===== src/rtl/debug_rom_walker.sv =====
// Debug ROM-table walker: checks the component-ID words, then records the base
// address of every present component into a small table for fast readout.
module debug_rom_walker #(
  parameter int unsigned           ADDR_WIDTH  = 32,
  parameter int unsigned           DATA_WIDTH  = 32,
  parameter logic [ADDR_WIDTH-1:0] ROM_BASE    = '0,
  parameter logic [ADDR_WIDTH-1:0] CID_OFFSET  = 'h1000,
  parameter logic [31:0]           EXP_CID     = 32'h0500_100D,
  parameter int unsigned           MAX_COMP    = 8,
  parameter int unsigned           MAX_ENTRIES = 960
) (
  input  logic                          clk_i,
  input  logic                          rst_ni,
  input  logic                          start_i,
  output logic [ADDR_WIDTH-1:0]         rom_addr_o,
  input  logic [DATA_WIDTH-1:0]         rom_rdata_i,
  input  logic                          rom_ready_i,
  output logic                          busy_o,
  output logic                          done_o,
  output logic                          err_o,
  output logic [1:0]                    err_code_o,
  output logic                          overflow_o,
  output logic [$clog2(MAX_COMP+1)-1:0] comp_count_o,
  input  logic [$clog2(MAX_COMP)-1:0]   comp_rd_idx_i,
  output logic [31:0]                   comp_rd_addr_o
);

  localparam int unsigned CNT_W = $clog2(MAX_COMP + 1);
  localparam int unsigned IDX_W = $clog2(MAX_COMP);
  localparam int unsigned ENT_W = $clog2(MAX_ENTRIES + 1);

  localparam logic [1:0] ERR_NONE    = 2'd0;
  localparam logic [1:0] ERR_CID     = 2'd1;
  localparam logic [1:0] ERR_NOT_RDY = 2'd2;
  localparam logic [1:0] ERR_NO_END  = 2'd3;

  typedef enum logic [2:0] {
    IDLE, CID_ADDR, CID_WAIT, ENT_ADDR, ENT_WAIT, DONE
  } state_t;

  state_t             state;
  logic [1:0]         cid_idx;
  logic [ENT_W-1:0]   entry;
  logic [31:0]        comp_tab [MAX_COMP];

  function automatic logic [ADDR_WIDTH-1:0] cid_addr(input logic [1:0] idx);
    return ROM_BASE + CID_OFFSET + (ADDR_WIDTH'(idx) << 2);
  endfunction

  function automatic logic [ADDR_WIDTH-1:0] ent_addr(input logic [ENT_W-1:0] idx);
    return ROM_BASE + (ADDR_WIDTH'(idx) << 2);
  endfunction

  assign err_o = (err_code_o != ERR_NONE);

  // Entries at or beyond the recorded count read as zero, hiding stale data.
  assign comp_rd_addr_o = (CNT_W'(comp_rd_idx_i) < comp_count_o) ?
                          comp_tab[comp_rd_idx_i] : 32'h0;

  always_ff @(posedge clk_i or negedge rst_ni) begin
    if (!rst_ni) begin
      state        <= IDLE;
      rom_addr_o   <= '0;
      busy_o       <= 1'b0;
      done_o       <= 1'b0;
      err_code_o   <= ERR_NONE;
      overflow_o   <= 1'b0;
      comp_count_o <= '0;
      cid_idx      <= '0;
      entry        <= '0;
      for (int i = 0; i < int'(MAX_COMP); i++) comp_tab[i] <= 32'h0;
    end else begin
      case (state)
        IDLE, DONE: begin
          if (start_i) begin
            state        <= CID_ADDR;
            rom_addr_o   <= cid_addr(2'd0);
            busy_o       <= 1'b1;
            done_o       <= 1'b0;
            err_code_o   <= ERR_NONE;
            overflow_o   <= 1'b0;
            comp_count_o <= '0;
            cid_idx      <= '0;
            entry        <= '0;
          end
        end
        CID_ADDR: state <= CID_WAIT;
        CID_WAIT: begin
          if (!rom_ready_i || (rom_rdata_i[7:0] != EXP_CID[8*cid_idx +: 8])) begin
            state      <= DONE;
            busy_o     <= 1'b0;
            done_o     <= 1'b1;
            err_code_o <= rom_ready_i ? ERR_CID : ERR_NOT_RDY;
          end else if (cid_idx == 2'd3) begin
            state      <= ENT_ADDR;
            rom_addr_o <= ent_addr('0);
          end else begin
            state      <= CID_ADDR;
            cid_idx    <= cid_idx + 2'd1;
            rom_addr_o <= cid_addr(cid_idx + 2'd1);
          end
        end
        ENT_ADDR: state <= ENT_WAIT;
        ENT_WAIT: begin
          if (!rom_ready_i) begin
            state      <= DONE;
            busy_o     <= 1'b0;
            done_o     <= 1'b1;
            err_code_o <= ERR_NOT_RDY;
          end else if (rom_rdata_i == '0) begin
            state  <= DONE;
            busy_o <= 1'b0;
            done_o <= 1'b1;
          end else if (rom_rdata_i[0] && (comp_count_o == CNT_W'(MAX_COMP))) begin
            // Table full: stop here, the recorded entries remain valid.
            state      <= DONE;
            busy_o     <= 1'b0;
            done_o     <= 1'b1;
            overflow_o <= 1'b1;
          end else begin
            if (rom_rdata_i[0]) begin
              comp_tab[comp_count_o[IDX_W-1:0]] <= {rom_rdata_i[31:12], 12'h000};
              comp_count_o <= comp_count_o + 1'b1;
            end
            if (entry == ENT_W'(MAX_ENTRIES - 1)) begin
              state      <= DONE;
              busy_o     <= 1'b0;
              done_o     <= 1'b1;
              err_code_o <= ERR_NO_END;
            end else begin
              state      <= ENT_ADDR;
              entry      <= entry + 1'b1;
              rom_addr_o <= ent_addr(entry + 1'b1);
            end
          end
        end
        default: state <= IDLE;
      endcase
    end
  end

endmodule


===== config.mk =====
export PLATFORM = ihp-sg13g2
export DESIGN_NAME = debug_rom_walker
export DESIGN_NICKNAME = d
export VERILOG_FILES = /design/src/rtl/debug_rom_walker.sv
export SDC_FILE = /design/constraint.sdc
export NUM_CORES = 1
export LEC_CHECK = 0
export ABC_AREA = 1
export BUFFER_PORTS_ARGS = -buffer_cell sg13g2_buf_2
export CAP_MARGIN = 20
export CORE_UTILIZATION = 48
export DETAILED_ROUTE_END_ITERATION = 7
export GPL_TIMING_DRIVEN = 1
export PLACE_DENSITY = 0.68
export SYNTH_ARGS = -nofsm -noshare
export SYNTH_HDL_FRONTEND = slang
export SYNTH_SLANG_ARGS = --single-unit

===== constraint.sdc =====
create_clock -name clk_i -period 2.4 [get_ports clk_i]
set_clock_uncertainty 0.2 [all_clocks]
set_input_delay 0.24 -clock clk_i [delete_from_list [all_inputs] [get_ports clk_i]]
set_output_delay 0.24 -clock clk_i [all_outputs]
set_load 0.05 [all_outputs]

* Word level (Yosys, flattened, before mapping)
Cells that the tools add are included.
** Storage, ports and cells
- Register bits :: 312
- Input bits :: 39
- Output and inout bits :: 74
- Logic and storage cells :: 136
** Cells by class
- Add/subtract/negate cells :: 4
- Order comparisons :: 4
- Equal/unequal tests :: 23
- Shifts and indexed selects :: 1
- Mux-type cells :: 64
- Bitwise operators :: 4
- Reduce and logical (&&, ||, !) cells :: 19
** Operators with widths (number)
- $mux W32 :: 10
- $bwmux W256 :: 1
- $bmux W32 S3 :: 1
- $demux W32 S3 :: 1
- $pmux W32 S3 :: 1
- $mux W10 :: 5
- $logic_not A32 Y1 :: 1
- $shiftx A32 B6 Y8 const A :: 1
- $mux W2 :: 10
- $mux W4 :: 5
- $ne A2 B2 Y1 const B :: 10
- $pmux W10 S2 :: 1
- $mux W3 :: 6
- $reduce_and A6 Y1 :: 3
- $mux W1 :: 15
- $pmux W3 S5 :: 1
- $add A13 B4 Y14 const A :: 1
- $mux W14 :: 1
- $add A10 B1 Y10 const B :: 1
- $eq A10 B10 Y1 const B :: 1
- $reduce_and A5 Y1 :: 2
- $ne A3 B3 Y1 const B :: 3
- $ge A4 B4 Y1 const B :: 2
- $ne A8 B8 Y1 :: 1
- 26 further kinds :: 35

* Longest topological paths before layout
Gate-level depths: netlist (run 1).
- Depth in word-level cells :: 6
- Mapped depth :: 13
- Depth with buffers taken out :: 12

* Worst setup path after synthesis (run 1)
Ideal clock, no wire load.
- Path type :: reg-to-output
- From :: reg comp_count_o[2]
- To :: out comp_rd_addr_o[12]
- Data arrival time :: 1.105 ns
- Required time :: 1.960 ns
- Setup slack :: 0.855 ns
- Stages on the path, launching flop included :: 8
- Buffers on the path :: 2
- Cells stage by stage :: dfrbpq_1 buf_1 inv_1 a22oi_1 o21ai_1 nand2_1 buf_1 and3_1
** On the way
- Word-level cells in the longest chain between the ends :: 2
** RTL lines
- from (decl) :: line 23 : output logic [$clog2(MAX_COMP+1)-1:0] comp_count_o,
- from (signal assigned) :: line 123 : comp_count_o <= comp_count_o + 1'b1;
- $lt A3 B4 Y1 :: line 57 : assign comp_rd_addr_o = (CNT_W'(comp_rd_idx_i) < comp_count_o) ?
- $mux W32 :: line 57
- to (decl) :: line 25 : output logic [31:0] comp_rd_addr_o
Every way passes these cells.

* Worst setup path in the final report (run 1)
- From :: in rom_rdata_i[24]
- To :: reg comp_tab[118] (netlist name)
** On the way
- Word-level cells in the longest chain between the ends :: 3
** RTL lines
- from (decl) :: line 16 : input logic [DATA_WIDTH-1:0] rom_rdata_i,
- $logic_not A32 Y1 :: line 110 : end else if (rom_rdata_i == '0) begin
- $not A1 Y1 (no line)
- $reduce_and A5 Y1 (no line)
- to (signal, indexed assignment) :: line 122 : comp_tab[comp_count_o[IDX_W-1:0]] <= {rom_rdata_i[31:12], 12'h000};
- to (decl) :: line 44 : logic [31:0] comp_tab [MAX_COMP];
Every way passes these cells.
A chain may end at the register's enable or synchronous reset.

==> run metrics, run 1 <==
DIE AREA=55900 sq um; worst hold path type=in2reg; via/cell ratio=6.22; status=complete, but fails checks; Syn Std Cell Area=19500 sq um; Worst Tran Pin Value=653 ps; Final #Nets=approximately 1600; leak pwr=1.19 uW; n_taps=0; CP most frequent cell=nand2_1; port bufs=79; vias in the first global route=approximately 10000; min Tclk post-route=approximately 2200 ps; Initial Utilization=roughly half; slowest CP cell=nand4_1; HPWL Detailed=33.5 mm; Area Overhead vs Synth=14.4%; Rel. slew slack=73.9%; crit path DAT=roughly 2300 ps; cells after synthesis=1368; count leader, synth=nand2_1; max_cap viols=0; worst vdd ir=23.9 mV; clk buf depth=3; Distinct cells, synth=28; Hold WS=26.1 ps; Final Max Tran Viols=0; RSZ-0062 raised after global routing=false; FF-to-FF Start=comp_count_o[1]; area of the core=between 30000 and 40000 sq um; commonest cells in the netlist=nand2_1, dfrbpq_1, nand4_1; critical path endpoint category=flip-flop; failing checks=max-fanout violations; period utilization=approximately 94%; drt total wl=44.3 mm; I/O pins=between 100 and 150; number of synthesized register bits=195; Worst-Skew Late Latency=380 ps; die width=237 um; initial antenna violation count=0; n_diodes=0; Iteration-0 DRC Markers=663; setup TNS=0 ps; Top FF cell, synth=dfrbpq_1; final setup fails=0; post-synth top area share=49.0%; DR pass1 iterations=4; row count=52; Synth Area per Inst=~14 sq um; vias post-DR=about 10000; type of origin of the critical path=input pin; clock slew at reported path FFs=approximately 30 ps; Routed wire per std cell=27.9 um; DR DRC count=0; TritonCTS clock tree=built; Placer Congestion=around 0.52; Synth area leaders=dfrbpq_1, nand2_1, nand4_1; Final Hold Viols=0; ANT nets after route=0; data required time at the worst endpoint=around 2500 ps; total congestion overflow=0; Crit Path Max Fanout=8; Clock Tree Root=buf_8; sequential share of the synthesized area=about half; max-fanout violation count=1; first-pass GRT wire length=68.1 mm; share of cells above drive strength 1=9.63%; H-tree depth=5; power per cell area=~440 nW/um^2; crit path kind=in2reg; CP cell instances=dlygate4sd3_1 -> buf_2 -> nor2_1 -> nand2_1 -> nor2_1 -> nand2_1 -> nor2_1 -> nor3_2 -> nand4_1 -> buf_2 -> nand2_1 -> nand2_1; CTS Sinks=195; overall die height=237 um; CP startpoint=rom_rdata_i[24]; crit-path max cell delay=610 ps; GRT Util Overall=10.4%; Num CTS Buffers=49; area leader, netlist=dfrbpq_1; Yosys warnings=1; HP Start=rom_rdata_i[29]; largest net degree at the start of global routing=17; Fmax=445 MHz
-- layout make-up --
class                           instances  area, sq um
Clock buffer                           49         1500
Clock inverter                          3         16.3
Fill cell                            2200        17200
Inverter                               96          530
Multi-Input combinational cell        922         8000
Sequential cell                       195         9550
Tie cell                               33          240
Timing Repair Buffer                  290         2470
-- metal layers --
metal,wire [um],track usage (%),share of wire (%),up-vias
Metal5,36,0,0.081,-
Metal4,1460,0.124,3.3,4
Metal3,20300,17.3,46,238
Metal2,22500,24.9,51,4593
Metal1,-,-,-,5050
-- worst paths after layout --
kind	endpoint	slack (ps)	depth (start not counted)
worst max-delay path	comp_tab[118]	150	12
worst min-delay path	comp_tab[189]	30	4
worst max register to register	comp_tab[118]	290	8
worst min register to register	rom_addr_o[12]	90	2
max in group asynchronous	comp_tab[156]	950	5
min in group asynchronous	done_o	280	2
-- critical path, delay by kind of cell --
family,cells,cell delay (ps)
buffers and inverters,3,770
AND/OR/NAND/NOR,9,1270
-- flip-flops by register name, summed over array words and instances (netlist names) --
| register | count |
|---|---|
| state | 3 |
| err_code_o | 2 |
| cid_idx | 2 |
| comp_count_o | 4 |
| entry | 10 |
| rom_addr_o | 11 |
| comp_tab | 160 |
| busy_o | 1 |
| done_o | 1 |
| overflow_o | 1 |
-- metrics by stage --
stage | cell area (sq um) | utilization [%] | total power (uW) | cells | worst slack, ps
finish | 22300 | 56.4 | 9820 | 1588 | 154
global route | 22300 | 56.4 | 10200 | 1588 | 30.4
CTS | 22300 | 56.3 | 9800 | 1585 | 79.0
detailed placement | 20400 | 51.6 | 6800 | 1513 | 169
global placement | 20400 | 51.6 | 6770 | 1513 | 195
floorplan | 19700 | - | 6380 | 1400 | 855
-- cell families after synthesis --
family / share of synthesized area (%)
DFF: 49.0
AOI/OAI and AO/OA: 7.36
buffers and inverters: 9.96
other: 0.0372
and+or+nand+nor: 33.5
xor gates and xnor gates: 0.149
-- cells in the final DEF (no fill, tap or decap) --
master         count
nand2_1          359
dfrbpq_1         195
buf_1            176
nand4_1          129
o21ai_1          102
inv_1             97
nand3_1           92
buf_2             92
nand2b_1          84
nor2_1            52
a21oi_1           51
tielo             33
buf_8             33
dlygate4sd3_1     21
and3_1            20
buf_16            16
nor3_1            12
nor2b_1            5
nand2_2            4
a22oi_1            2
nor4_2             2
nor3_2             2
a21o_1             2
or2_1              1
inv_4              1
nor2_2             1
xor2_1             1
inv_2              1
xnor2_1            1
buf_4              1
-- repair_timing --
action                                 CTS  global route
hold buffers                            20             1
resized for setup                        0             2
endpoints found under the hold margin  139             1
setup endpoints to repair                0            20
setup buffers                            0             2
-- where the power goes --
group          switching [uW]  internal (uW)
logic                    1070            516
registers                 182           5050
clock network            1010           1980
Power figures use the tool's default switching activity.
==> run 2, diff against run 1 <==
--- a/config.mk
+++ b/config.mk
@@ -8,6 +8,7 @@
 export ABC_AREA = 1
 export BUFFER_PORTS_ARGS = -buffer_cell sg13g2_buf_2
 export CAP_MARGIN = 20
+export CORE_ASPECT_RATIO = 1.4
 export CORE_UTILIZATION = 48
 export DETAILED_ROUTE_END_ITERATION = 7
 export GPL_TIMING_DRIVEN = 1
==> run 2 against run 1 <==
First-iteration DRC count increased by 3.2%. Critical path type unchanged. The flow still finishes with violations (max-fanout violations). Critical endpoint is now comp_tab[173]. Final area decreased by 0.16%. Highest routed layer is now Metal4. Die area increased by 0.36%.
==> run metrics, run 2 (synthesis results as in run 1) <==
status=complete, but fails checks (unchanged); failing checks=max-fanout violations (unchanged); Clock Tree Root=buf_8 (unchanged); Initial Utilization=49.0% (was 49.3%); initial antenna violation count=0 (unchanged); worst vdd ir=17.2 mV (was 23.9 mV); max-fanout violation count=1 (unchanged); Final Hold Viols=0 (unchanged); type of origin of the critical path=input pin (unchanged); period utilization=90.4% (was 93.6%); final setup fails=0 (unchanged); DR WL Metal4=2.64 mm (was 1.46 mm); Post-Place Cells=1507 (was 1513); Power Total=9780 uW (was 9820 uW); Area Overhead vs Synth=14.3% (was 14.4%); drt total wl=44.8 mm (was 44.3 mm); CTS Sinks=195 (unchanged); clock slew at reported path FFs=30 ps (about the same); vias in the first global route=9727 (was 10100); setup TNS=0 ps (unchanged); RSZ-0062 raised after global routing=false (unchanged); FF-to-FF setup slack=310 ps (was 290 ps); critical path endpoint category=flip-flop (unchanged); largest net degree at the start of global routing=17 (unchanged); die width=205 um (was 237 um); Crit Path Max Fanout=8 (unchanged); first-pass GRT wire length=68.3 mm (was 68.1 mm); most common cell after layout, fill and taps aside=nand2_1 (unchanged); n_diodes=0 (unchanged); worst hold path type=in2reg (unchanged); Iteration-0 DRC Markers=684 (was 663); crit path DAT=2230 ps (was 2300 ps); port bufs=79 (unchanged); power per cell area=439 nW/um^2 (was 440 nW/um^2); data required time at the worst endpoint=2460 ps (was 2450 ps); Final WS setup=231 ps (was 154 ps); H-tree depth=5 (unchanged); total congestion overflow=0 (unchanged); Placer Congestion=0.542 (was 0.522); leak pwr=1.21 uW (was 1.19 uW); Biggest register=comp_tab (unchanged); max_cap viols=0 (unchanged); Metal3 WL=19.0 mm (was 20.3 mm); n_taps=0 (unchanged); Layout Cells excl Fill=1581 (was 1588); Max Used Layer=Metal4 (was Metal5); commonest cells after routing, fill and taps aside=nand2_1, dfrbpq_1, buf_1, nand4_1, o21ai_1 (unchanged); Worst-Skew Late Latency=380 ps (about the same); Worst Tran Pin Value=383 ps (was 653 ps); share of cells above drive strength 1=9.61% (was 9.63%); Final #Nets=1619 (was 1626); I/O pins=113 (unchanged); fill count=2222 (was 2200); HPWL Detailed=34.2 mm (was 33.5 mm); crit path kind=in2reg (unchanged); row count=62 (was 52); max reg flops=160 (unchanged); clk buf depth=3 (unchanged); area of the core=39800 sq um (was 39500 sq um); Largest regs=comp_tab (160), rom_addr_o (11), entry (10) (unchanged); GRT Util Overall=10.7% (was 10.4%); Rel. slew slack=84.7% (was 73.9%); ANT nets after route=0 (unchanged); DR pass1 iterations=5 (was 4); pre-CTS setup slack=282 ps (was 169 ps); via/cell ratio=6.34 (was 6.22); min Tclk post-route=2170 ps (was 2250 ps); wire length on Metal2=23.2 mm (was 22.5 mm); DIE AREA=56100 sq um (was 55900 sq um); Final Max Tran Viols=0 (unchanged); Routed wire per std cell=28.4 um (was 27.9 um); Fmax=461 MHz (was 445 MHz); DR DRC count=0 (unchanged); overall die height=273 um (was 237 um); vias post-DR=10000 (was 9885); Num CTS Buffers=49 (unchanged); TritonCTS clock tree=built (unchanged)
[run 2: cell count changes in the layout (fill, tap and decap cells not counted), sizes merged]
| cell | delta |
|---|---|
| buf | -8 |
| dlygate4sd3 | +1 |
[run 2: path summary, 6_finish.rpt]
kind | from | endpoint | cells past startpoint
worst min register to register | comp_tab[240] | comp_tab[240] | 2
worst max register to register | comp_count_o[1] | comp_tab[173] | 9
max in group asynchronous | rst_ni | comp_tab[56] | 4
worst max-delay path | rom_rdata_i[22] | comp_tab[173] | 13
worst min-delay path | rom_rdata_i[4] | state[1] | 6
min in group asynchronous | rst_ni | comp_tab[77] | 2
[run 2: timing repair]
action	CTS	global route
endpoints found under the hold margin	164	0
resized for setup	0	0
setup buffers	0	0
hold buffers	22	0
[run 2: power by group]
group	total, uW	internal, uW	switching, uW
Sequential	5220	5050	169
Clock	2980	1980	1000
Combinational	1570	513	1060
[run 2: per-stage QoR]
stage / hold slack (ps) / instance area, sq um / utilization (%)
after detailed placement: 81.1 / 20400 / 51.2
final: 24.4 / 22300 / 55.9
after CTS: 12.3 / 22300 / 55.9
after global placement: 76.8 / 20400 / 51.2
after global routing: 49.2 / 22300 / 55.9
after floorplan: 65.4 / 19700 / -
[run 2: layout make-up]
cell class / count / area (sq um) / area share (%)
Sequential cell: 195 / 9550 / 42.9
Multi-Input combinational cell: 922 / 7990 / 35.9
Timing Repair Buffer: 283 / 2440 / 10.9
Clock buffer: 49 / 1500 / 6.75
Tie cell: 33 / 240 / 1.08
Inverter: 96 / 530 / 2.38
Clock inverter: 3 / 16.3 / 0.0733
[run 2: metal layers]
metal / global-route usage [%] / up-vias
Metal5: 0 / -
Metal4: 0.677 / 0
Metal3: 15.7 / 369
Metal2: 27.8 / 4621
Metal1: - / 5033
[run 2: critical path, stage by stage]
cell	delay (ps)
dlygate4sd3_1	360
buf_2	150
nor2_1	80
nand2_1	50
nor2_1	40
nand2_1	60
nor2_1	100
nor4_2	320
buf_1	270
buf_1	180
buf_1	190
nand4_1	140
nand2_1	60
==> run 3, diff against run 2 <==
--- a/config.mk
+++ b/config.mk
@@ -5,14 +5,13 @@
 export SDC_FILE = /design/constraint.sdc
 export NUM_CORES = 1
 export LEC_CHECK = 0
-export ABC_AREA = 1
 export BUFFER_PORTS_ARGS = -buffer_cell sg13g2_buf_2
 export CAP_MARGIN = 20
 export CORE_ASPECT_RATIO = 1.4
 export CORE_UTILIZATION = 48
 export DETAILED_ROUTE_END_ITERATION = 7
 export GPL_TIMING_DRIVEN = 1
-export PLACE_DENSITY = 0.68
+export PLACE_DENSITY = 0.69
 export SYNTH_ARGS = -nofsm -noshare
 export SYNTH_HDL_FRONTEND = slang
 export SYNTH_SLANG_ARGS = --single-unit
==> run 3 against run 2 <==
The run still ends with max-fanout violations unresolved. Wire length decreased by 28%. Via count decreased by 37%. Flip-flop and latch count unchanged. Sequential power increased by 3%. Area after synthesis decreased by 8.1%. Core utilization decreased by 1.6 points. Largest cell class unchanged.
==> run metrics, run 3 <==
Reg2Reg Depth=8 (was 9); overall die height=264 um (was 273 um); failing checks=max-fanout violations (unchanged); Top FF cell, synth=dfrbpq_1 (unchanged); RSZ-0062 raised after global routing=false (unchanged); type of origin of the critical path=input pin (unchanged); Largest regs=comp_tab (160), rom_addr_o (11), entry (10) (unchanged); Critical Path Sink=rom_addr_o[11] (was comp_tab[173]); first-pass GRT wire length=48.9 mm (was 68.3 mm); max_cap viols=0 (unchanged); vias in the first global route=6805 (was 9727); worst hold path type=in2reg (unchanged); Final Cell Area=20000 sq um (was 22300 sq um); critical path endpoint category=flip-flop (unchanged); Synth Area per Inst=23.1 sq um (was 14.2 sq um); row count=60 (was 62); drt total wl=32.1 mm (was 44.8 mm); Final Hold Viols=0 (unchanged); vias post-DR=6294 (was 10000); count leader, synth=dfrbpq_1 (was nand2_1); leak pwr=1.19 uW (was 1.21 uW); n_diodes=0 (unchanged); min Tclk post-route=2220 ps (was 2170 ps); Synth area leaders=dfrbpq_1, mux2_1, mux4_1 (was dfrbpq_1, nand2_1, nand4_1); CTS Sinks=195 (unchanged); power per cell area=482 nW/um^2 (was 439 nW/um^2); Util after Layout=54.3% (was 55.9%); post-synth top area share=53.3% (was 49.0%); commonest cells in the netlist=dfrbpq_1, mux2_1, buf_1 (was nand2_1, dfrbpq_1, nand4_1); n_taps=0 (unchanged); largest net degree at the start of global routing=17 (unchanged); max reg flops=160 (unchanged); placed cell area=18400 sq um (was 20400 sq um); ANT nets after route=0 (unchanged); H-tree depth=5 (unchanged); cells after synthesis=777 (was 1368); Biggest register=comp_tab (unchanged); Placer Congestion=0.479 (was 0.542); most common cell after layout, fill and taps aside=dfrbpq_1 (was nand2_1); I/O pins=113 (unchanged); GRT Util Overall=8.20% (was 10.7%); worst vdd ir=7.25 mV (was 17.2 mV); Routed wire per std cell=34.0 um (was 28.4 um); area of the core=36900 sq um (was 39800 sq um); status=complete, but fails checks (unchanged); HPWL Detailed=24.3 mm (was 34.2 mm); Crit Path Max Fanout=8 (unchanged); DIE AREA=52300 sq um (was 56100 sq um); FF-to-FF setup slack=430 ps (was 310 ps); via/cell ratio=6.65 (was 6.34); Area Overhead vs Synth=11.9% (was 14.3%); Final #Nets=984 (was 1619); CP startpoint=rom_rdata_i[7] (was rom_rdata_i[22]); Hold WS=37.8 ps (was 24.4 ps); area leader, netlist=dfrbpq_1 (unchanged); die width=198 um (was 205 um); commonest cells after routing, fill and taps aside=dfrbpq_1, mux2_1, buf_2, buf_1, mux4_1 (was nand2_1, dfrbpq_1, buf_1, nand4_1, o21ai_1); Final WS setup=184 ps (was 231 ps); Post-CTS Setup Inserts=0 (unchanged); Yosys warnings=1 (unchanged); DR DRC count=0 (unchanged); max-fanout violation count=1 (unchanged); Clock Tree Root=buf_8 (unchanged); Initial Utilization=48.5% (was 49.0%); Fmax=451 MHz (was 461 MHz); FF-to-FF Start=cid_idx[0] (was comp_count_o[1]); Final Max Tran Viols=0 (unchanged); final setup fails=0 (unchanged); capturing point of the worst reg2reg path=rom_addr_o[11] (was comp_tab[173]); Iteration-0 DRC Markers=327 (was 684); Worst-Skew Late Latency=370 ps (was 380 ps); clock slew at reported path FFs=30 ps (about the same); period utilization=92.3% (was 90.4%); crit path kind=in2reg (unchanged); crit path DAT=2270 ps (was 2230 ps); clk buf depth=3 (unchanged); Distinct cells, synth=41 (was 28); Num CTS Buffers=49 (unchanged); port bufs=79 (unchanged); pre-CTS setup slack=382 ps (was 282 ps); total congestion overflow=0 (unchanged); TritonCTS clock tree=built (unchanged); share of cells above drive strength 1=17.0% (was 9.61%); number of synthesized register bits=195 (unchanged); Syn Std Cell Area=17900 sq um (was 19500 sq um); Worst Tran Pin Value=506 ps (was 383 ps); Rel. slew slack=79.8% (was 84.7%); data required time at the worst endpoint=2460 ps (about the same); DR pass1 iterations=6 (was 5); initial antenna violation count=0 (unchanged); setup TNS=0 ps (unchanged); sequential share of the synthesized area=53.3% (was 49.0%)
-- run 3: cell types whose count changed after synthesis, moves of 63 or more --
cell      before  now
nand2_1      360   18
nand2b_1      84   21
inv_1         94   14
nand4_1      129    2
nand3_1       92   12
o21ai_1      102   26
mux2_1         0  166
-- run 3: power breakdown --
group          internal (uW)  switching (uW)
clock network           1980             990
logic                    653             676
registers               5150             217
-- run 3: through the flow --
step	instances	total power, uW
floorplan	809	6470
global placement	889	6690
detailed placement	889	6720
CTS	946	9680
global route	946	9950
finish	946	9660
-- run 3: repair_timing --
action,CTS,global route
endpoints found under the hold margin,7,0
hold buffers,5,0
gates resized for setup,0,0
-- run 3: routing by layer --
layer,up-vias,routed length [um],track usage (%)
Metal1,3215,-,-
Metal2,2999,17400,20.7
Metal3,80,14300,12.8
Metal4,0,465,0.0506
Metal5,-,0,0
-- run 3: critical path: stages --
cell and delay (ps):
dlygate4sd3_1 360, buf_2 80, nor4_2 150, dlygate4sd3_1 440
nand2_1 70, o21ai_1 180, nand4_1 360, buf_1 230
mux2_1 160
-- run 3: logic make-up after synthesis --
logic type | count (synthesis) | share of synthesized area (%)
muxes | 208 | 25.5
DFF | 195 | 53.3
and+or+nand+nor | 164 | 8.50
buffers and inverters | 121 | 7.48
AOI/OAI and AO/OA | 79 | 4.37
xor gates and xnor gates | 9 | 0.729
other | 1 | 0.0405
-- run 3: how the worst min path moves through the flow --
stage / start / to / slack (ps) / cells past startpoint
2_1_floorplan: comp_tab[108] / comp_tab[108] / 100 / 1
6_report: rom_rdata_i[23] / comp_tab[23] / 40 / 3
3_3_place_gp: overflow_o / overflow_o / 80 / 2
5_1_grt: rom_rdata_i[27] / comp_tab[123] / 20 / 3
4_1_cts: rom_rdata_i[25] / comp_tab[25] / 10 / 3
3_5_place_dp: overflow_o / overflow_o / 80 / 2
-- run 3: area by class of cell --
class	instances	area, sq um
inverters	15	83.5
flip-flops and latches	195	9550
tie cells	33	240
repair buffers	191	1640
multi-input cells	460	7010
clock buffers	49	1500
fillers	1913	16900
clock inverters	3	16.3
